Note: the PDK is modified. The flow below ran on IHP SG13G2 with a modified .lib file, in which the cells' delays, pin capacitances and power were randomly rescaled. The results are therefore not those of the original IHP SG13G2. The other PDK files (.lef, .gds, wire RC) are unchanged.

$ cat config.mk
export PLATFORM = ihp-sg13g2
export DESIGN_NAME = det_result_ctrl
export DESIGN_NICKNAME = d
export VERILOG_FILES = /design/src/rtl/det_pkg.sv /design/src/rtl/led_hold_timer.sv /design/src/rtl/det_result_ctrl.sv
export SDC_FILE = /design/constraint.sdc
export NUM_CORES = 1
export LEC_CHECK = 0
export BUFFER_PORTS_ARGS = -buffer_cell sg13g2_buf_2
export CAP_MARGIN = 20
export CORE_ASPECT_RATIO = 0.9
export CORE_MARGIN = 20
export CORE_UTILIZATION = 25
export DETAILED_ROUTE_END_ITERATION = 12
export LIB_FILES = /design/modified/sg13g2_stdcell_typ_1p20V_25C.lib
export PLACE_DENSITY = 0.48
export SLEW_MARGIN = 25
export SYNTH_ARGS = -nofsm -noshare
export SYNTH_HDL_FRONTEND = slang
export SYNTH_SLANG_ARGS = --single-unit
$ cat constraint.sdc
create_clock -name clk -period 3 [get_ports clk]
set_clock_uncertainty 0.05 [all_clocks]
set_input_delay 0.6 -clock clk [delete_from_list [all_inputs] [get_ports clk]]
set_output_delay 0.6 -clock clk [all_outputs]
set_load 0.01 [all_outputs]
$ cat src/rtl/det_pkg.sv
// det_pkg: shared types and default sizing for the HOG/SVM result stream.
package det_pkg;

    // Default slide-window geometry shared with the classifier.
    localparam int DET_SW_W   = 11;
    localparam int DET_NUM_SW = 1200;

    // Frame accumulator states.
    typedef enum logic [0:0] {
        IDLE = 1'b0,
        SCAN = 1'b1
    } det_state_e;

    // One frame summary as held in the report slot.
    typedef struct packed {
        logic [DET_SW_W:0]   hits;
        logic [DET_SW_W-1:0] first_id;
        logic                person;
        logic                err;
    } det_report_t;

endpackage

$ cat src/rtl/led_hold_timer.sv
// led_hold_timer: keeps the LED lit for HOLD_CYC clocks after the last load.
// A hold time of 0 is treated as 1 so that a load always produces a visible pulse.
module led_hold_timer #(
    parameter int HOLD_W   = 25,
    parameter int HOLD_CYC = 25000000
) (
    input  logic clk,
    input  logic rst,
    input  logic i_load,
    output logic o_led
);

    localparam logic [HOLD_W-1:0] LOAD_VAL = (HOLD_CYC == 0) ? HOLD_W'(1) : HOLD_W'(HOLD_CYC);

    logic [HOLD_W-1:0] r_cnt;

    // Reload on request, otherwise count down to zero and stop there.
    always_ff @(posedge clk) begin
        if (rst) begin
            r_cnt <= '0;
        end else if (i_load) begin
            r_cnt <= LOAD_VAL;
        end else if (r_cnt != '0) begin
            r_cnt <= r_cnt - 1'b1;
        end
    end

    assign o_led = (r_cnt != '0);

endmodule

$ cat src/rtl/det_result_ctrl.sv
// det_result_ctrl: frame-level controller for the classifier result stream.
// Checks window sequencing, accumulates hits per frame, publishes one summary
// per frame through a single-entry valid/ready slot and drives the person LED.
// Build option DET_LED_IMMEDIATE_EN: when defined, every accepted person beat
// also (re)starts the LED hold, instead of only person frame summaries.
//
// state | meaning
// IDLE  | waiting for a window-0 beat to open a frame
// SCAN  | frame open, accumulating beats until the last window id
module det_result_ctrl
    import det_pkg::*;
#(
    parameter int SW_W     = DET_SW_W,
    parameter int NUM_SW   = DET_NUM_SW,
    parameter int MIN_HITS = 1,
    parameter int HOLD_W   = 25,
    parameter int HOLD_CYC = 25000000
) (
    input  logic            clk,
    input  logic            rst,
    input  logic            i_valid,
    input  logic            i_is_person,
    input  logic [SW_W-1:0] i_sw_id,
    output logic            rpt_valid,
    input  logic            rpt_ready,
    output logic [SW_W:0]   rpt_hits,
    output logic [SW_W-1:0] rpt_first_id,
    output logic            rpt_person,
    output logic            rpt_err,
    output logic            rpt_overrun,
    output logic            led
);

    localparam logic [SW_W-1:0] LAST_ID    = SW_W'(NUM_SW - 1);
    localparam logic [SW_W:0]   HITS_MAX   = '1;
    localparam logic [SW_W:0]   MIN_HITS_C = (SW_W + 1)'(MIN_HITS);

    det_state_e      r_state, w_state_nxt;
    logic [SW_W:0]   r_hits, w_hits_nxt;
    logic [SW_W-1:0] r_first_id, w_first_id_nxt;
    logic            r_has_first, w_has_first_nxt;
    logic            r_err, w_err_nxt;
    logic [SW_W-1:0] r_expected, w_expected_nxt;
    logic            w_take;
    logic            w_end;
    logic            w_person;
    logic            w_led_load;

    det_report_t     r_rpt;
    logic            r_rpt_valid;
    logic            r_overrun;
    logic            w_handshake;

    // Next-state and accumulator update for the current beat.
    // A window-0 beat always (re)opens a frame; in SCAN that means the old
    // frame is abandoned and the new one starts out flagged as erroneous.
    always_comb begin
        w_state_nxt     = r_state;
        w_hits_nxt      = r_hits;
        w_first_id_nxt  = r_first_id;
        w_has_first_nxt = r_has_first;
        w_err_nxt       = r_err;
        w_expected_nxt  = r_expected;
        w_end           = 1'b0;
        w_take          = i_valid && ((r_state == SCAN) || (i_sw_id == '0));

        if (w_take) begin
            if (i_sw_id == '0) begin
                w_hits_nxt      = '0;
                w_first_id_nxt  = '0;
                w_has_first_nxt = 1'b0;
                w_err_nxt       = (r_state == SCAN);
            end else if (i_sw_id != r_expected) begin
                w_err_nxt = 1'b1;
            end

            if (i_is_person && (w_hits_nxt != HITS_MAX)) begin
                w_hits_nxt = w_hits_nxt + 1'b1;
            end
            if (i_is_person && !w_has_first_nxt) begin
                w_first_id_nxt  = i_sw_id;
                w_has_first_nxt = 1'b1;
            end

            w_expected_nxt = i_sw_id + 1'b1;

            if (i_sw_id == LAST_ID) begin
                w_end       = 1'b1;
                w_state_nxt = IDLE;
            end else begin
                w_state_nxt = SCAN;
            end
        end
    end

    assign w_person = (w_hits_nxt >= MIN_HITS_C);

    // State and accumulator registers.
    always_ff @(posedge clk) begin
        if (rst) begin
            r_state     <= IDLE;
            r_hits      <= '0;
            r_first_id  <= '0;
            r_has_first <= 1'b0;
            r_err       <= 1'b0;
            r_expected  <= '0;
        end else begin
            r_state     <= w_state_nxt;
            r_hits      <= w_hits_nxt;
            r_first_id  <= w_first_id_nxt;
            r_has_first <= w_has_first_nxt;
            r_err       <= w_err_nxt;
            r_expected  <= w_expected_nxt;
        end
    end

    assign w_handshake = r_rpt_valid && rpt_ready;

    // Single-entry report slot; a frame end always wins over a handshake.
    always_ff @(posedge clk) begin
        if (rst) begin
            r_rpt       <= '0;
            r_rpt_valid <= 1'b0;
            r_overrun   <= 1'b0;
        end else begin
            if (w_end) begin
                r_rpt.hits     <= (DET_SW_W + 1)'(w_hits_nxt);
                r_rpt.first_id <= DET_SW_W'(w_first_id_nxt);
                r_rpt.person   <= w_person;
                r_rpt.err      <= w_err_nxt;
                r_rpt_valid    <= 1'b1;
            end else if (w_handshake) begin
                r_rpt_valid <= 1'b0;
            end

            if (w_handshake) begin
                r_overrun <= 1'b0;
            end else if (w_end && r_rpt_valid) begin
                r_overrun <= 1'b1;
            end
        end
    end

    // LED hold restarts on person summaries (and optionally on person beats).
`ifdef DET_LED_IMMEDIATE_EN
    assign w_led_load = (w_end && w_person) || (w_take && i_is_person);
`else
    assign w_led_load = w_end && w_person;
`endif

    led_hold_timer #(
        .HOLD_W   (HOLD_W),
        .HOLD_CYC (HOLD_CYC)
    ) u_led_hold_timer (
        .clk    (clk),
        .rst    (rst),
        .i_load (w_led_load),
        .o_led  (led)
    );

    assign rpt_valid    = r_rpt_valid;
    assign rpt_hits     = (SW_W + 1)'(r_rpt.hits);
    assign rpt_first_id = SW_W'(r_rpt.first_id);
    assign rpt_person   = r_rpt.person;
    assign rpt_err      = r_rpt.err;
    assign rpt_overrun  = r_overrun;

endmodule
$ cat ihp-sg13g2_excerpts/config.mk
# From ihp-sg13g2/config.mk (excerpt)
# The design's config.mk overrides what is set with ?=.
export DONT_USE_CELLS += \
sg13g2_lgcp_1 \
sg13g2_sighold \
sg13g2_slgcp_1 \
sg13g2_dfrbp_2
export CORE_MARGIN ?= 17.5
export PLACE_DENSITY ?= 0.65
export MIN_ROUTING_LAYER    ?= Metal2
export MAX_ROUTING_LAYER    ?= Metal5
$ cat ihp-sg13g2_excerpts/tech.lef
# From ihp-sg13g2/lef/sg13g2_tech.lef (excerpt)
LAYER Metal2
  TYPE ROUTING ;
  DIRECTION VERTICAL ;
  PITCH 0.48 ;
  WIDTH 0.20 ;
END Metal2
LAYER Metal3
  TYPE ROUTING ;
  DIRECTION HORIZONTAL ;
  PITCH 0.42 ;
  WIDTH 0.20 ;
END Metal3
LAYER Metal4
  TYPE ROUTING ;
  DIRECTION VERTICAL ;
  PITCH 0.48 ;
  WIDTH 0.20 ;
END Metal4
LAYER Metal5
  TYPE ROUTING ;
  DIRECTION HORIZONTAL ;
  PITCH 0.42 ;
  WIDTH 0.20 ;
END Metal5
# From ihp-sg13g2/lef/sg13g2_stdcell.lef (excerpt)
SITE CoreSite
  CLASS CORE ;
  SIZE 0.48 BY 3.78 ;
END CoreSite
$ cat ihp-sg13g2_excerpts/setRC.tcl
# From ihp-sg13g2/setRC.tcl (excerpt)
# Resistance in kohm and capacitance in pF, per um of wire. Final timing uses extracted values instead.
set_layer_rc -layer Metal2 -resistance 2.53519E-03 -capacitance 1.69121E-04
set_layer_rc -layer Metal3 -resistance 1.54329E-03 -capacitance 1.82832E-04
set_layer_rc -layer Metal4 -resistance 6.31424E-04 -capacitance 1.66454E-04
set_layer_rc -layer Metal5 -resistance 6.84051E-04 -capacitance 8.57431E-05
set_wire_rc -signal -resistance 2.07259E-03 -capacitance 1.73072E-04
set_wire_rc -clock -resistance 2.48603E-03 -capacitance 1.44812E-04
$ cat ihp-sg13g2_excerpts/modified/cells.lib
/* modified .lib: these are not the original PDK's values */
/* Excerpt of the modified library that the flow read. It holds, for a selection of cell families,
   the type with the most total area after synthesis (run 1). It also covers part of the worst setup
   path after layout (run 1). Some of that path's arcs have their delay table, with only the index
   points near the path's slews and loads. Of an arc's conditions, only those that set its delay on
   the path are kept. The other tables are samples, cut to their first index points. Everything else
   is left out. */
/* /design/modified/sg13g2_stdcell_typ_1p20V_25C.lib (modified) */
library (sg13g2_stdcell_typ_1p20V_25C) {
  delay_model : table_lookup;
  capacitive_load_unit (1,pf);
  leakage_power_unit : "1pW";
  time_unit : "1ns";
  voltage_unit : "1V";
  nom_voltage : 1.2;
  power_lut_template (POWER_7x7ds1) {
    variable_1 : input_transition_time;
    variable_2 : total_output_net_capacitance;
  }
  lu_table_template (TIMING_DELAY_7x7ds1) {
    variable_1 : input_net_transition;
    variable_2 : total_output_net_capacitance;
  }
  power_lut_template (passive_POWER_7x1ds1) {
    variable_1 : input_transition_time;
  }
  cell (sg13g2_a21o_1) {
    area : 12.7008;
    pin (X) {
      direction : "output";
      function : "((A1*A2)+B1)";
      timing () {
        related_pin : "B1";
        timing_sense : positive_unate;
        timing_type : combinational;
        when : "(A1 * !A2)";
        cell_rise (TIMING_DELAY_7x7ds1) {
          index_1 ("0.0186, 0.0966");
          index_2 ("0.001, 0.0234");
          values ( \
            "0.0470756, 0.106072", \
            "0.0773843, 0.137769" \
          );
        }
      }
    }
    pin (A1) {
      direction : "input";
      capacitance : 0.00274476;
    }
    pin (A2) {
      direction : "input";
      capacitance : 0.00283541;
    }
    pin (B1) {
      direction : "input";
      capacitance : 0.00265795;
    }
  }
  cell (sg13g2_a21oi_1) {
    area : 9.072;
    cell_leakage_power : 90.4368;
    pin (Y) {
      direction : "output";
      function : "!((A1*A2)+B1)";
      internal_power () {
        related_pin : "B1";
        rise_power (POWER_7x7ds1) {
          index_1 ("0.0186, 0.0966");
          index_2 ("0.001, 0.0234");
          values ( \
            "0.0025355, 0.00304138", \
            "0.00246829, 0.00276001" \
          );
        }
      }
    }
    pin (A1) {
      direction : "input";
      capacitance : 0.00304406;
    }
    pin (A2) {
      direction : "input";
      capacitance : 0.00307998;
    }
    pin (B1) {
      direction : "input";
      capacitance : 0.00290707;
    }
  }
  cell (sg13g2_and3_1) {
    area : 12.7008;
    cell_leakage_power : 158.395;
    pin (X) {
      direction : "output";
      function : "(A*B*C)";
      timing () {
        related_pin : "A";
        timing_sense : positive_unate;
        timing_type : combinational;
        cell_rise (TIMING_DELAY_7x7ds1) {
          index_1 ("0.0186, 0.0966");
          index_2 ("0.001, 0.0234");
          values ( \
            "0.0485462, 0.0893743", \
            "0.065718, 0.106822" \
          );
        }
      }
    }
    pin (A) {
      direction : "input";
      capacitance : 0.00253572;
    }
    pin (B) {
      direction : "input";
      capacitance : 0.00251441;
    }
    pin (C) {
      direction : "input";
      capacitance : 0.00252248;
    }
  }
  cell (sg13g2_buf_1) {
    area : 7.2576;
    cell_leakage_power : 107.007;
    pin (X) {
      direction : "output";
      function : "A";
    }
    pin (A) {
      direction : "input";
      capacitance : 0.00291977;
    }
  }
  cell (sg13g2_buf_2) {
    area : 9.072;
    pin (X) {
      direction : "output";
      function : "A";
      timing () {
        related_pin : "A";
        timing_sense : positive_unate;
        timing_type : combinational;
        cell_fall (TIMING_DELAY_7x7ds1) {
          index_1 ("0.0186, 0.0966");
          index_2 ("0.001, 0.0468");
          values ( \
            "0.0439543, 0.088249", \
            "0.0700767, 0.115307" \
          );
        }
      }
    }
    pin (A) {
      direction : "input";
      capacitance : 0.00337885;
    }
  }
  cell (sg13g2_dfrbpq_1) {
    area : 48.9888;
    cell_leakage_power : 382.887;
    pin (Q) {
      direction : "output";
      function : "IQ";
      timing () {
        related_pin : "CLK";
        timing_sense : non_unate;
        timing_type : rising_edge;
        cell_rise (TIMING_DELAY_7x7ds1) {
          index_1 ("0.0186, 0.0966, 0.174");
          index_2 ("0.001, 0.0234");
          values ( \
            "0.117234, 0.166167", \
            "0.145412, 0.194776", \
            "0.164664, 0.213938" \
          );
        }
      }
    }
    pin (CLK) {
      direction : "input";
      capacitance : 0.0034898;
      internal_power () {
        rise_power (passive_POWER_7x1ds1) {
          index_1 ("0.0186, 0.0966, 0.174");
          values ( \
            "0.0186691, 0.0180162, 0.0180609" \
          );
        }
      }
    }
    pin (D) {
      direction : "input";
      capacitance : 0.00178872;
    }
    pin (RESET_B) {
      direction : "input";
      capacitance : 0.00640919;
    }
    ff (IQ,IQN) {
      clear : "RESET_B'";
      clocked_on : "CLK";
      next_state : "D";
    }
  }
  cell (sg13g2_inv_1) {
    area : 5.4432;
    cell_leakage_power : 42.8422;
    pin (Y) {
      direction : "output";
      function : "!(A)";
      timing () {
        related_pin : "A";
        timing_sense : negative_unate;
        timing_type : combinational;
        cell_rise (TIMING_DELAY_7x7ds1) {
          index_1 ("0.0186, 0.0966, 0.174");
          index_2 ("0.001, 0.0234, 0.039");
          values ( \
            "0.0191252, 0.0789541, 0.119167", \
            "0.0370451, 0.118462, 0.160278", \
            "0.0459971, 0.149758, 0.19645" \
          );
        }
      }
    }
    pin (A) {
      direction : "input";
      capacitance : 0.0031542;
    }
  }
  cell (sg13g2_mux2_1) {
    area : 18.144;
    cell_leakage_power : 293.143;
    pin (X) {
      direction : "output";
      function : "(!S*A0)+(S*A1)";
      timing () {
        related_pin : "A0";
        timing_sense : positive_unate;
        timing_type : combinational;
        cell_rise (TIMING_DELAY_7x7ds1) {
          index_1 ("0.0186, 0.0966");
          index_2 ("0.001, 0.0234, 0.039");
          values ( \
            "0.049768, 0.0942547, 0.122218", \
            "0.0721395, 0.116836, 0.14486" \
          );
        }
      }
    }
    pin (A0) {
      direction : "input";
      capacitance : 0.00255811;
    }
    pin (A1) {
      direction : "input";
      capacitance : 0.00265384;
    }
    pin (S) {
      direction : "input";
      capacitance : 0.00464629;
    }
  }
  cell (sg13g2_nand2_1) {
    area : 7.2576;
    cell_leakage_power : 60.1217;
    pin (Y) {
      direction : "output";
      function : "!(A*B)";
    }
    pin (A) {
      direction : "input";
      capacitance : 0.00274163;
    }
    pin (B) {
      direction : "input";
      capacitance : 0.00282921;
    }
  }
  cell (sg13g2_nand4_1) {
    area : 10.8864;
    pin (Y) {
      direction : "output";
      function : "!(A*B*C*D)";
      timing () {
        related_pin : "C";
        timing_sense : negative_unate;
        timing_type : combinational;
        cell_fall (TIMING_DELAY_7x7ds1) {
          index_1 ("0.0186, 0.0966, 0.174, 0.3294, 0.6408");
          index_2 ("0.001, 0.0234, 0.039");
          values ( \
            "0.0554328, 0.17998, 0.265735", \
            "0.073388, 0.200971, 0.287018", \
            "0.0859341, 0.219219, 0.305752", \
            "0.104466, 0.251994, 0.341289", \
            "0.129391, 0.307867, 0.405027" \
          );
        }
      }
    }
    pin (A) {
      direction : "input";
      capacitance : 0.00272748;
    }
    pin (B) {
      direction : "input";
      capacitance : 0.00285982;
    }
    pin (C) {
      direction : "input";
      capacitance : 0.00287762;
    }
    pin (D) {
      direction : "input";
      capacitance : 0.00284937;
    }
  }
  cell (sg13g2_nor2_1) {
    area : 7.2576;
    cell_leakage_power : 73.8019;
    pin (Y) {
      direction : "output";
      function : "!(A+B)";
      internal_power () {
        related_pin : "B";
        rise_power (POWER_7x7ds1) {
          index_1 ("0.0186, 0.0966");
          index_2 ("0.001, 0.0234, 0.039");
          values ( \
            "0.0021685, 0.0025741, 0.00257653", \
            "0.00208752, 0.0023282, 0.00236268" \
          );
        }
      }
    }
    pin (A) {
      direction : "input";
      capacitance : 0.00386166;
    }
    pin (B) {
      direction : "input";
      capacitance : 0.00370721;
    }
  }
  cell (sg13g2_nor4_2) {
    area : 21.7728;
    pin (Y) {
      direction : "output";
      function : "!(A+B+C+D)";
      timing () {
        related_pin : "A";
        timing_sense : negative_unate;
        timing_type : combinational;
        cell_rise (TIMING_DELAY_7x7ds1) {
          index_1 ("0.0186, 0.0966");
          index_2 ("0.001, 0.0468");
          values ( \
            "0.0811789, 0.281863", \
            "0.0997618, 0.300848" \
          );
        }
      }
    }
    pin (A) {
      direction : "input";
      capacitance : 0.00731378;
    }
    pin (B) {
      direction : "input";
      capacitance : 0.00726079;
    }
    pin (C) {
      direction : "input";
      capacitance : 0.00720352;
    }
    pin (D) {
      direction : "input";
      capacitance : 0.00702814;
    }
  }
  cell (sg13g2_o21ai_1) {
    area : 9.072;
    cell_leakage_power : 78.5168;
    pin (Y) {
      direction : "output";
      function : "!((A1+A2)*B1)";
      timing () {
        related_pin : "B1";
        timing_sense : negative_unate;
        timing_type : combinational;
        when : "(!A1 * A2)";
        cell_rise (TIMING_DELAY_7x7ds1) {
          index_1 ("0.0186, 0.0966, 0.174");
          index_2 ("0.001, 0.0234");
          values ( \
            "0.0170373, 0.067511", \
            "0.0324948, 0.0957164", \
            "0.040633, 0.119243" \
          );
        }
      }
    }
    pin (A1) {
      direction : "input";
      capacitance : 0.00343898;
    }
    pin (A2) {
      direction : "input";
      capacitance : 0.00340741;
    }
    pin (B1) {
      direction : "input";
      capacitance : 0.00327382;
    }
  }
  cell (sg13g2_or2_1) {
    area : 9.072;
    cell_leakage_power : 95.3628;
    pin (X) {
      direction : "output";
      function : "(A+B)";
    }
    pin (A) {
      direction : "input";
      capacitance : 0.00249344;
    }
    pin (B) {
      direction : "input";
      capacitance : 0.00232009;
    }
  }
  cell (sg13g2_or4_1) {
    area : 14.5152;
    pin (X) {
      direction : "output";
      function : "(A+B+C+D)";
      timing () {
        related_pin : "C";
        timing_sense : positive_unate;
        timing_type : combinational;
        cell_fall (TIMING_DELAY_7x7ds1) {
          index_1 ("0.174, 0.3294");
          index_2 ("0.0234, 0.039, 0.0648");
          values ( \
            "0.280268, 0.319026, 0.377173", \
            "0.314657, 0.354035, 0.412705" \
          );
        }
      }
    }
    pin (A) {
      direction : "input";
      capacitance : 0.00261373;
    }
    pin (B) {
      direction : "input";
      capacitance : 0.00252212;
    }
    pin (C) {
      direction : "input";
      capacitance : 0.00248903;
    }
    pin (D) {
      direction : "input";
      capacitance : 0.00240611;
    }
  }
  cell (sg13g2_tiehi) {
    area : 7.2576;
    cell_leakage_power : 33.6783;
    pin (L_HI) {
      direction : "output";
      function : "1";
    }
  }
  cell (sg13g2_xor2_1) {
    area : 14.5152;
    cell_leakage_power : 105.346;
    pin (X) {
      direction : "output";
      function : "(A^B)";
      timing () {
        related_pin : "A";
        timing_sense : non_unate;
        timing_type : combinational;
        cell_rise (TIMING_DELAY_7x7ds1) {
          index_1 ("0.0186, 0.0966");
          index_2 ("0.001, 0.0234, 0.039");
          values ( \
            "0.0299504, 0.0972402, 0.143327", \
            "0.0445432, 0.114121, 0.160358" \
          );
        }
      }
    }
    pin (A) {
      direction : "input";
      capacitance : 0.00758376;
    }
    pin (B) {
      direction : "input";
      capacitance : 0.00677901;
    }
  }
}
(results with the modified .lib)
# Word-level counts from Yosys, hierarchy flattened
# Index checks and enable logic that the tools add are counted.
# W data, S select, Z words.
[totals]
ff_bits = 89
out_inout_bits = 28
elab_cells = 55
[classes]
n_addsub = 3
order_cmp = 1
eq_ne = 3
muxes = 20
reduce_logical = 14
[op_table]
columns = ["cell", "n"]
rows = [
  ["$mux W25", 2],
  ["$mux W12", 4],
  ["$mux W11", 3],
  ["$reduce_bool A25 Y1", 1],
  ["$sub A25 B1 Y25 const B", 1],
  ["$add A12 B1 Y12 const B", 1],
  ["$ge A12 B1 Y1 const B", 1],
  ["$ne A12 B12 Y1 const B", 1],
  ["$add A11 B1 Y11 const B", 1],
  ["$eq A11 B11 Y1 const B", 1],
  ["$logic_not A11 Y1", 1],
  ["$mux W1", 11],
  ["$ne A11 B11 Y1", 1],
  ["$logic_and A1 B1 Y1", 6],
  ["$reduce_bool A2 Y1", 2],
  ["$reduce_or A2 Y1", 2],
  ["$logic_not A1 Y1", 1],
  ["$logic_or A1 B1 Y1", 1],
]

# Depth between registers and ports, before layout
# Gate-level depths: netlist (run 1).
[logic_depth]
depth_word = 11
mapped_depth = 12

# Modules after synthesis
# From an unflattened synthesis (run 1), not the netlist that was laid out.
[unflattened]
hier_cells = 529
area_unflattened_um2 = 8603.3
[by_module_without_submodules]
columns = ["module", "n_inst", "cells_per_inst", "area_each_um2", "seq_area_each_um2"]
rows = [
  ["det_result_ctrl", 1, 380, 6137.5, 3135.3],
  ["led_hold_timer", 1, 149, 2465.8, 1224.7],
]

# Worst setup path before layout (run 1)
# No wires, ideal clock.
[synth_timing]
path_type = "in2reg"
from = "input i_sw_id[5]"
to = "register u_led_hold_timer.r_cnt[23]"
setup_time_ns = 0.091
arrival_time_ns = 1.633
required_time_ns = 2.859
path_slack_ns = 1.227
cell_stages = 11
n_path_buf = 4
path_cell_list = "buf_8 -> nor4_2 -> nand4_1 -> buf_4 -> and2_1 -> a221oi_1 -> nand2b_2 -> or4_1 -> buf_4 -> buf_16 -> a21oi_2"
[synth_between]
elab_chain_cells = 10
[synth_lines]
columns = ["item", "line", "text"]
rows = [
  ["start, declared", "det_result_ctrl.sv:23", "input logic [SW_W-1:0] i_sw_id,"],
  ["branches (longest 8 deep; another with $add A12 B1 Y12)", "n/a", ""],
  ["$logic_and A1 B1 Y1 *", "det_result_ctrl.sv:148", "assign w_led_load = w_end && w_person;"],
  ["$reduce_or A2 Y1 (no line) *", "n/a", ""],
  ["end signal, assigned", "led_hold_timer.sv:24", "r_cnt <= r_cnt - 1'b1;"],
  ["end, declared", "led_hold_timer.sv:15", "logic [HOLD_W-1:0] r_cnt;"],
]
# Mark *: on every way between the ends. The select of a mux whose other input is x is not followed.
# A chain may end at the register's enable or synchronous reset.

# Final worst setup path (run 1)
[layout_timing]
from = "input i_sw_id[6]"
to = "register u_led_hold_timer.r_cnt[1]"
# Same word-level chain as after synthesis.

# Cells and area after synthesis (run 1), for the excerpt's cell types
[synth_cell_usage]
columns = ["cell_type", "n", "area_um2"]
rows = [
  ["dfrbpq_1", 89, 4360.0],
  ["a21oi_1", 49, 444.5],
  ["nor2_1", 57, 413.7],
  ["nand2_1", 38, 275.8],
  ["xor2_1", 19, 275.8],
  ["o21ai_1", 28, 254.0],
  ["buf_1", 28, 203.2],
  ["and3_1", 15, 190.5],
  ["inv_1", 34, 185.1],
  ["or2_1", 14, 127.0],
  ["a21o_1", 9, 114.3],
  ["nand4_1", 10, 108.9],
  ["nor4_2", 3, 65.3],
  ["buf_2", 6, 54.4],
  ["mux2_1", 3, 54.4],
  ["or4_1", 3, 43.5],
  ["tiehi", 1, 7.3],
  ["other types (17)", 141, 1637.9],
  ["total", 547, 8815.6],
]

# Cell delays on the worst setup path of the routed design (run 1)
# With extracted wires. A load is pins plus wire; the timer also models wire resistance, so a delay can differ from the table's value at that load.
[layout_path_start]
path_type = "in2reg"
port_arrival_ns = 0.6000
[layout_arcs]
columns = ["cell_type", "arc", "edge_in_out", "input_wire_delay_ns", "input_transition_ns", "fanout", "load_cap_pF", "arc_delay_ns", "out_arrival_ns"]
rows = [
  ["buf_2", "A->X", "fall->fall", 0.0000, 0.0001, 5, 0.0364, 0.0714, 0.6715],
  ["nor4_2", "A->Y", "fall->rise", 0.0004, 0.0485, 5, 0.0260, 0.1978, 0.8698],
  ["nand4_1", "C->Y", "rise->fall", 0.0005, 0.1956, 7, 0.0305, 0.2634, 1.1337],
  ["buf_1", "A->X", "fall->fall", 0.0003, 0.2511, 7, 0.0303, 0.1396, 1.2735],
  ["o21ai_1", "B1->Y", "fall->rise", 0.0004, 0.0732, 1, 0.0033, 0.0339, 1.3078],
  ["a21o_1", "B1->X", "rise->rise", 0.0000, 0.0458, 3, 0.0163, 0.0983, 1.4061],
  ["nand4_1", "C->Y", "rise->fall", 0.0001, 0.0698, 3, 0.0226, 0.1891, 1.5953],
  ["or4_1", "C->X", "fall->fall", 0.0004, 0.1938, 6, 0.0402, 0.3256, 1.9214],
  ["buf_1", "A->X", "fall->fall", 0.0011, 0.1412, 8, 0.0529, 0.1585, 2.0809],
  ["a21oi_1", "A2->Y", "fall->rise", 0.0006, 0.1213, 1, 0.0037, 0.0937, 2.1752],
]
[layout_path_end]
arrival_time_ns = 2.1752
required_time_ns = 3.0865
path_slack_ns = 0.9112

(results with the modified .lib)
==> results of run 1 <==
[through the flow]
stage                     hold WS (ps)  power, mW
after global placement             161       3.38
after global routing               184       5.01
after floorplan                    158       3.31
final                              164       4.88
after CTS                          170       4.92
after detailed placement           165       3.39
[synthesized netlist by cell type (6+ instances only)]
cell      count
dfrbpq_1     89
nor2_1       57
a21oi_1      49
nand2_1      38
inv_1        34
buf_1        28
o21ai_1      28
xor2_1       19
nor3_1       18
and2_1       17
and3_1       15
a22oi_1      14
nand3_1      14
or2_1        14
xnor2_1      14
nor2b_1      12
nor4_1       11
a21oi_2      10
nand4_1      10
a21o_1        9
and4_1        7
nand2b_1      7
a221oi_1      6
buf_2         6
[worst max-delay path: stages]
cell     delay, ps
buf_2           70
nor4_2         200
nand4_1        260
buf_1          140
o21ai_1         30
a21o_1         100
nand4_1        190
or4_1          330
buf_1          160
a21oi_1         90
[power by group through the flow]
| stage | registers (mW) | clock network [mW] | logic (mW) |
|---|---|---|---|
| after floorplan | 2.97 | 0 | 0.338 |
| after global placement | 2.98 | 0 | 0.396 |
| after detailed placement | 2.99 | 0 | 0.401 |
| after CTS | 2.97 | 1.54 | 0.406 |
| after global routing | 2.97 | 1.59 | 0.448 |
| final | 2.97 | 1.51 | 0.403 |
[registers in the layout, summed over array words and instances (netlist names)]
name                    count
r_hits                     12
r_expected                 11
r_has_first                 1
r_state                     1
u_led_hold_timer.r_cnt     25
rpt_err                     1
rpt_first_id               11
rpt_valid                   1
r_err                       1
rpt_hits                   12
r_first_id                 11
rpt_person                  1
rpt_overrun                 1
[area by class of cell]
cell class                      instances  share of cell area (%)
Multi-Input combinational cell        382                    36.8
Timing Repair Buffer                   74                    5.88
Sequential cell                        89                    41.7
Clock buffer                           24                    7.77
Inverter                               34                    1.77
Tie cell                               89                    6.17
[layer usage]
| metal | part of all wire [%] | global-route usage (%) | vias up |
|---|---|---|---|
| Metal5 | 0 | 0 | - |
| Metal4 | 0.50 | 0 | 0 |
| Metal3 | 46 | 7.78 | 26 |
| Metal2 | 53 | 10.7 | 1709 |
| Metal1 | - | - | 2128 |
[worst paths after layout]
check                                                  to  slack [ps]  depth (start not counted)
worst min register to register                 rpt_person         160                          2
worst max-delay path            u_led_hold_timer.r_cnt[1]         910                         10
worst min-delay path                           rpt_person         160                          2
worst max register to register  u_led_hold_timer.r_cnt[1]        1250                          8
[cells by family after synthesis]
family                 Yosys count  share of synthesized area, %
AO/OA/AOI/OAI                  116                          13.6
multiplexers                     3                         0.617
other                            1                        0.0823
AND/OR/NAND/NOR                230                          24.0
flip-flops                      89                          49.5
XOR/XNOR                        33                          5.43
buffers and inverters           75                          6.83
==> summary.md, run 1 <==
| Metric | Value |
|---|---|
| Status | `finished with violations` |
| Failing checks | `max-fanout violations` |
| Die height | `218 um` |
| Top_reg_cell synth | `dfrbpq_1` |
| Clock transition at path regs | `around 20 ps` |
| Register area | `roughly 4400 um^2` |
| Mapped Area | `between 8000 and 9000 um^2` |
| CP arrival | `approximately 2200 ps` |
| Seq/Total Area, Yosys | `about half` |
| Vias in the first global route | `4,084` |
| Area of the multi-input gates | `between 3000 and 4000 um^2` |
| Commonest cells after routing, fill and taps aside | `dfrbpq_1, tiehi, nor2_1` |
| Path type of the worst min-delay path | `flop to flop` |
| TritonCTS clock tree | `built` |
| Setup slack at placement | `about 700 ps` |
| WL final | `17.1 mm` |
| Initial Util | `around a quarter` |
| Post-DRT Antenna Nets | `0` |
| Startpoint class of the critical path | `primary input` |
| Synth top area cells | `dfrbpq_1, a21oi_1, nor2_1, nand2_1, xor2_1` |
| Crit path kind | `primary input to flop` |
| CTS Hold Bufs | `0` |
| Post-layout min period | `between 2000 and 2500 ps` |
| Num ports | `between 40 and 50` |
| Design area | `about 10,000 um^2` |
| Fin util | `30.4%` |
| Max-fanout violation count | `1` |
| Core Area | `34,400 um^2` |
| Worst Tran Pin Value | `288 ps` |
| Synth top area share | `about 49%` |
| Setup TNS Final | `0 ps` |
| Final setup violation count | `0` |
| First-pass GRT wire length | `roughly 27 mm` |
| P_sw | `between 0.7 and 0.8 mW` |
| DR WL Metal4 | `between 80 and 90 um` |
| Clock Power Share | `a little under a third` |
| DR vias | `between 3,000 and 4,000` |
| Ratio of cells with drive above 1 in the final layout | `11.7%` |
| Inst Count DP | `around 670` |
| Crit end category | `flop` |
| Vias per cell | `around 5.6` |
| Max-cap violations | `0` |
| #FFs+latches synth | `89` |
| Seq pwr share | `~61%` |
| Peak Freq | `479 MHz` |
| Pwr/cell area | `466 nW/um^2` |
| Max_slew headroom | `around 90%` |
| Pint | `4.16 mW` |
| Num CTS Buffers | `17` |
| IO buf count | `43` |
| Wire per inst | `approximately 25 um` |
| Htree depth | `4` |
| Num rows | `between 40 and 50` |
| Net Sw Frac | `roughly 15%` |
| Syn Area/Cell | `16.1 um^2` |
| Final hold viol count | `0` |
| Hold Startpoint | `rpt_person` |
| Tapcells | `0` |
| Antenna Cells | `0` |
| Initial DRT Pass Iterations | `4` |
| Worst setup path start | `i_sw_id[6]` |
| Ys Warns | `1` |
| Period utilisation layout | `a little over two thirds` |
| Comb power frac | `between 8 and 9%` |
| Fin cells | `approximately 690` |
| Cells after synthesis | `547` |
| Dpl cell area | `between 9000 and 10,000 um^2` |
| Pleak | `924 nW` |
| Metal2 WL | `9.10 mm` |
| Worst-Skew Late Latency | `~230 ps` |
| Global route overflow | `0` |
| Die area | `a little over 50,000 um^2` |
| Clock root cell | `buf_8` |
| HPWL Detailed | `between 10 and 15 mm` |
| Unrepaired setup endpoints after global routing | `false` |
| Critical path fanouts, max | `8` |
| Clock Path Buffers | `2` |
| CP Data Required Time | `just over 3000 ps` |
| Die X | `approximately 240 um` |
| Area grow syn2layout | `18.7%` |
| Max-slew violation count | `0` |
| Drt initial violations | `156` |
| Reg2reg start | `r_hits[0]` |
| Synth unique cells | `34` |
| Routed length on Metal3 | `~8 mm` |
| Fillers | `between 2,000 and 2,500` |
| Sink Count | `89` |
| Post-CTS Setup Bufs | `0` |
| Gpl congestion | `0.484` |
| GRT Util Overall | `between 4 and 5%` |
| Setup ws final | `about 910 ps` |
| VDD IR max | `around 0.0084 V` |
| Largest net degree at the start of global routing | `17` |
| CTS resizes | `0` |
| Yosys top cell by area | `dfrbpq_1` |
| Initial antenna violation count | `0` |
| Final nets | `703` |
| DRC Markers | `0` |
(Power assumes the default switching activity.)
==> run 2, diff against run 1 <==
==> constraint.sdc (replaced) <==
create_clock -name clk -period 2 [get_ports clk]
set_clock_uncertainty 0.05 [all_clocks]
set_input_delay 0.4 -clock clk [delete_from_list [all_inputs] [get_ports clk]]
set_output_delay 0.4 -clock clk [all_outputs]
set_load 0.01 [all_outputs]
(results with the modified .lib)
==> summary.md, run 2 (same netlist as run 1, synthesis figures left out) <==
| Metric | Value |
|---|---|
| P_sw | `1.08 mW` |
| Peak Freq | `roughly 600 MHz` |
| Final nets | `a little over 700` |
| Sink Count | `89` |
| Num rows | `between 40 and 50` |
| Startpoint class of the critical path | `primary input` |
| Global route overflow | `0` |
| Design area | `around 11,000 um^2` |
| Final setup violation count | `0` |
| Antenna Cells | `0` |
| DR vias | `roughly 3,900` |
| Initial Util | `roughly 26%` |
| CP arrival | `roughly 1800 ps` |
| Fillers | `approximately 2,300` |
| HPWL Detailed | `13.3 mm` |
| Worst Tran Pin Value | `just over 300 ps` |
| Setup TNS Final | `0 ps` |
| Pwr/cell area | `694 nW/um^2` |
| Setup ws final | `between 300 and 400 ps` |
| Inst Count DP | `about 680` |
| Htree depth | `4` |
| Wire per inst | `between 20 and 25 um` |
| Die height | `218 um` |
| Biggest register | `u_led_hold_timer.r_cnt` |
| Setup slack at placement | `about 110 ps` |
| CP cell instances | `buf_2, nor4_2, nand4_1, buf_1, a21o_1, a221oi_1, nand2_1, or4_1, buf_1, a21oi_1` |
| Num ports | `44` |
| First-pass GRT wire length | `approximately 27 mm` |
| Critical path fanouts, max | `8` |
| Final hold viol count | `0` |
| Worst setup path start | `i_sw_id[6]` |
| Largest net degree at the start of global routing | `17` |
| Crit end category | `flop` |
| Post-DRT Antenna Nets | `0` |
| TritonCTS clock tree | `built` |
| Core Area | `34,400 um^2` |
| Path type of the worst min-delay path | `flop to flop` |
| Dpl cell area | `a little under 10,000 um^2` |
| Fin cells | `700` |
| Power consumption | `approximately 7.3 mW` |
| DRC Markers | `0` |
| Worst R2R Setup Slack | `just under 400 ps` |
| CTS Hold Bufs | `0` |
| Drt initial violations | `roughly 130` |
| Vias per cell | `around 5.6` |
| CP Data Required Time | `between 2000 and 2500 ps` |
| Clock Power Share | `a little under a third` |
| Post-CTS Setup Bufs | `0` |
| Failing checks | `max-fanout violations` |
| CTS resizes | `0` |
| Status | `finished with violations` |
| Hold Slack | `about 160 ps` |
| Tapcells | `0` |
| Pleak | `a little over 900 nW` |
| Die X | `about 240 um` |
| Crit path kind | `primary input to flop` |
| Post-layout min period | `1660 ps` |
| Period utilisation layout | `between 80 and 90%` |
| Ratio of cells with drive above 1 in the final layout | `a little under an eighth` |
| Worst path slowest cell | `nand4_1` |
| Fin util | `30.7%` |
| Initial DRT Pass Iterations | `4` |
| Max-cap violations | `0` |
| Pint | `~6.2 mW` |
| Die area | `slightly above 50,000 um^2` |
| Max_slew headroom | `87.8%` |
| Vias in the first global route | `between 4,000 and 5,000` |
| Worst-Skew Late Latency | `around 240 ps` |
| Clock root cell | `buf_8` |
| Net Sw Frac | `around 15%` |
| Unrepaired setup endpoints after global routing | `false` |
| Max FFs per register | `25` |
| Num CTS Buffers | `17` |
| Reg2reg start | `r_hits[1]` |
| Max-fanout violation count | `1` |
| Clock transition at path regs | `roughly 20 ps` |
| Critical path's most frequent cell | `buf_1` |
| Seq pwr share | `around 60%` |
| VDD IR max | `about 0.014 V` |
| Commonest cells after routing, fill and taps aside | `dfrbpq_1, tiehi, nor2_1` |
| GRT Util Overall | `around 4.5%` |
| Clock Path Buffers | `2` |
| IO buf count | `43` |
| Hold Startpoint | `rpt_person` |
| WL final | `about 17 mm` |
| Comb power frac | `between 8 and 9%` |
| Max incr delay on CP | `210 ps` |
| Initial antenna violation count | `0` |
| Max-slew violation count | `0` |
| Gpl congestion | `roughly 0.48` |
| Area grow syn2layout | `19.6%` |
## run 2: changes by cell type in the layout (fill, tap and decap cells not counted)
cell / previous run / this run
buf_1: 31 / 38
buf_8: 1 / 2
## run 2: worst paths after layout
| path | endpoint | cells past startpoint |
|---|---|---|
| setup / recovery | u_led_hold_timer.r_cnt[1] | 10 |
| hold / removal | rpt_person | 2 |
| setup reg to reg | u_led_hold_timer.r_cnt[1] | 8 |
| hold reg to reg | rpt_person | 2 |
## run 2: layout make-up
| cell class | count | area, um^2 | share of cell area (%) |
|---|---|---|---|
| timing repair buffer | 82 | 689 | 6.54 |
| multi-input combinational | 382 | 3850 | 36.5 |
| sequential | 89 | 4360 | 41.4 |
| inverter | 34 | 185 | 1.76 |
| clock buffer | 24 | 813 | 7.71 |
| tie | 89 | 646 | 6.13 |
## run 2: critical path: cells and delay by family
kind	cells	cell delay, ps
and+or+nand+nor	4	650
AOI/OAI and AO/OA	3	360
buffers and inverters	3	330
## run 2: per-layer routing
metal | vias to the layer above | GRT usage, % | wire (um)
Metal1 | 2148 | - | -
Metal2 | 1721 | 10.8 | 9110
Metal3 | 41 | 7.63 | 7620
Metal4 | 0 | 0 | 159
Metal5 | - | 0 | 0
## run 2: power by group through the flow
stage | combinational (mW) | clock, mW | sequential, mW
after global routing | 0.666 | 2.38 | 4.46
after floorplan | 0.508 | 0 | 4.46
after detailed placement | 0.599 | 0 | 4.48
final | 0.601 | 2.26 | 4.45
after CTS | 0.603 | 2.31 | 4.45
after global placement | 0.591 | 0 | 4.48
==> run 3, diff against run 2 <==
==> constraint.sdc (replaced) <==
create_clock -name clk -period 1.65 [get_ports clk]
set_clock_uncertainty 0.05 [all_clocks]
set_input_delay 0.33 -clock clk [delete_from_list [all_inputs] [get_ports clk]]
set_output_delay 0.33 -clock clk [all_outputs]
set_load 0.01 [all_outputs]
(results with the modified .lib)
==> summary.md, run 3 (same netlist as run 1, synthesis figures left out) <==
| Metric | Value |
|---|---|
| Sink Count | `between 80 and 90` |
| Routing usage on Metal2 | `10.8%` |
| Comb power frac | `between 8 and 9%` |
| HPWL Detailed | `13.9 mm` |
| DR vias | `4,011` |
| First-pass GRT wire length | `between 20 and 30 mm` |
| Bufs and invs on worst path | `1` |
| Crit path max-delay family | `simple AND/OR/NAND/NOR gates` |
| Seq pwr share | `a little over 60%` |
| Peak Freq | `slightly below 700 MHz` |
| Num ports | `between 40 and 50` |
| Post-layout min period | `between 1000 and 1500 ps` |
| Gpl congestion | `roughly 0.49` |
| Area grow syn2layout | `22.1%` |
| Pint | `around 7.6 mW` |
| Initial DRT Pass Iterations | `4` |
| Crit path kind | `flop to flop` |
| Die height | `218 um` |
| Critical path fanouts, max | `8` |
| Vias per cell | `about 5.5` |
| Failing checks | `max-fanout violations` |
| Power consumption | `a little under 9 mW` |
| Startpoint class of the critical path | `flop` |
| Status | `finished with violations` |
| CP Data Required Time | `about 1700 ps` |
| Num rows | `46` |
| GRT Util Overall | `between 4 and 5%` |
| WL final | `17.3 mm` |
| Max-fanout violation count | `1` |
| Fillers | `about 2,300` |
| Max-cap violations | `0` |
| Final hold viol count | `0` |
| Metal4 Use GR | `less than 1%` |
| CP Depth | `8` |
| Commonest cells after routing, fill and taps aside | `dfrbpq_1, tiehi, nor2_1, buf_1, buf_2` |
| Pleak | `about 900 nW` |
| Biggest register | `u_led_hold_timer.r_cnt` |
| Initial Util | `25.6%` |
| Inst Count DP | `roughly 700` |
| Initial antenna violation count | `0` |
| Area of the multi-input gates | `3850 um^2` |
| Pwr/cell area | `between 800 and 900 nW/um^2` |
| TritonCTS clock tree | `built` |
| Tapcells | `0` |
| Max-slew violation count | `0` |
| Worst-Skew Late Latency | `between 200 and 250 ps` |
| GR peak layer | `Metal2` |
| Wire per inst | `23.9 um` |
| Worst path slowest cell | `nand4_1` |
| Vias in the first global route | `roughly 4,300` |
| Max incr delay on CP | `~200 ps` |
| Drt initial violations | `approximately 140` |
| CP arrival | `~1600 ps` |
| Final nets | `around 740` |
| Crit end category | `flop` |
| Post-DRT Antenna Nets | `0` |
| Global route overflow | `0` |
| DRC Markers | `0` |
| FF-to-FF path depth | `8` |
| Clock Path Buffers | `2` |
| Core Area | `34,400 um^2` |
| Antenna Cells | `0` |
| Max_slew headroom | `90.2%` |
| Final setup violation count | `0` |
| Num CTS Buffers | `17` |
| Register area | `around 4400 um^2` |
| Period utilisation layout | `88.4%` |
| Fin cells | `roughly 730` |
| Worst Tran Pin Value | `about 250 ps` |
| Htree depth | `4` |
| Clock transition at path regs | `~20 ps` |
| IO buf count | `between 40 and 50` |
| Largest net degree at the start of global routing | `17` |
| CTS Hold Bufs | `0` |
| Hold Path Cell Cnt | `2` |
| CP cell instances | `nand4_1, nor4_1, mux2_1, a221oi_1, nand2_1, or4_1, buf_2, a21oi_1` |
| Clock Power Share | `30.9%` |
| Metal3 Usage GRT | `between 7 and 8%` |
| Path type of the worst min-delay path | `flop to flop` |
| Net Sw Frac | `14.8%` |
| Die area | `slightly above 50,000 um^2` |
| Clock root cell | `buf_8` |
| Die X | `about 240 um` |
| Ratio of cells with drive above 1 in the final layout | `12.5%` |
| Unrepaired setup endpoints after global routing | `false` |
| Max FFs per register | `25` |
| P_sw | `1.31 mW` |
| VDD IR max | `~0.011 V` |
## run 3: cell count changes in the layout (fill, tap and decap cells not counted), sizes merged
cell,change
buf,+27
## run 3: layer usage
metal	wire length [um]	up-vias
Metal1	-	2201
Metal2	9100	1762
Metal3	7980	48
Metal4	251	0
Metal5	0	-
## run 3: worst reg2reg max path, stage delays in order, from the launching register on
cell	delay, ps
dfrbpq_1	190
nand4_1	200
nor4_1	160
mux2_1	140
a221oi_1	190
nand2_1	60
or4_1	200
buf_2	120
a21oi_1	80
## run 3: worst paths after layout
kind,from,endpoint,slack [ps]
min,rpt_person,rpt_person,160
max reg2reg,r_hits[2],u_led_hold_timer.r_cnt[1],190
max,r_hits[2],u_led_hold_timer.r_cnt[1],190
min reg2reg,rpt_person,rpt_person,160
## run 3: layout make-up
| cell class | count | share of cell area [%] |
|---|---|---|
| inverter | 34 | 1.72 |
| multi-input combinational | 382 | 35.8 |
| clock buffer | 24 | 7.55 |
| sequential | 89 | 40.5 |
| timing repair buffer | 109 | 8.46 |
| tie | 89 | 6.00 |
## run 3: metrics by stage
step                      instance area [um^2]  setup TNS, ps  setup WS [ps]  utilization [%]  hold WS [ps]
final                                    10800              0            191             31.3           161
after global routing                     10800              0           68.4             31.3           170
after CTS                                10800              0           88.2             31.3           164
after detailed placement                  9950          -15.6          -8.73             28.9           159
after global placement                    9950              0           23.0             28.9           159
after floorplan                           9450              0            147                -           158
## run 3: what timing repair did
action                     4_1_cts  5_1_grt
resized for setup                0        1
setup endpoints to repair        0        1
setup buffers                    0        0
## run 3: power by group through the flow
stage / registers, mW / clock network (mW) / logic (mW)
floorplan: 5.41 / 0 / 0.615
global placement: 5.43 / 0 / 0.730
detailed placement: 5.43 / 0 / 0.735
CTS: 5.40 / 2.80 / 0.741
global route: 5.41 / 2.89 / 0.838
finish: 5.40 / 2.74 / 0.745
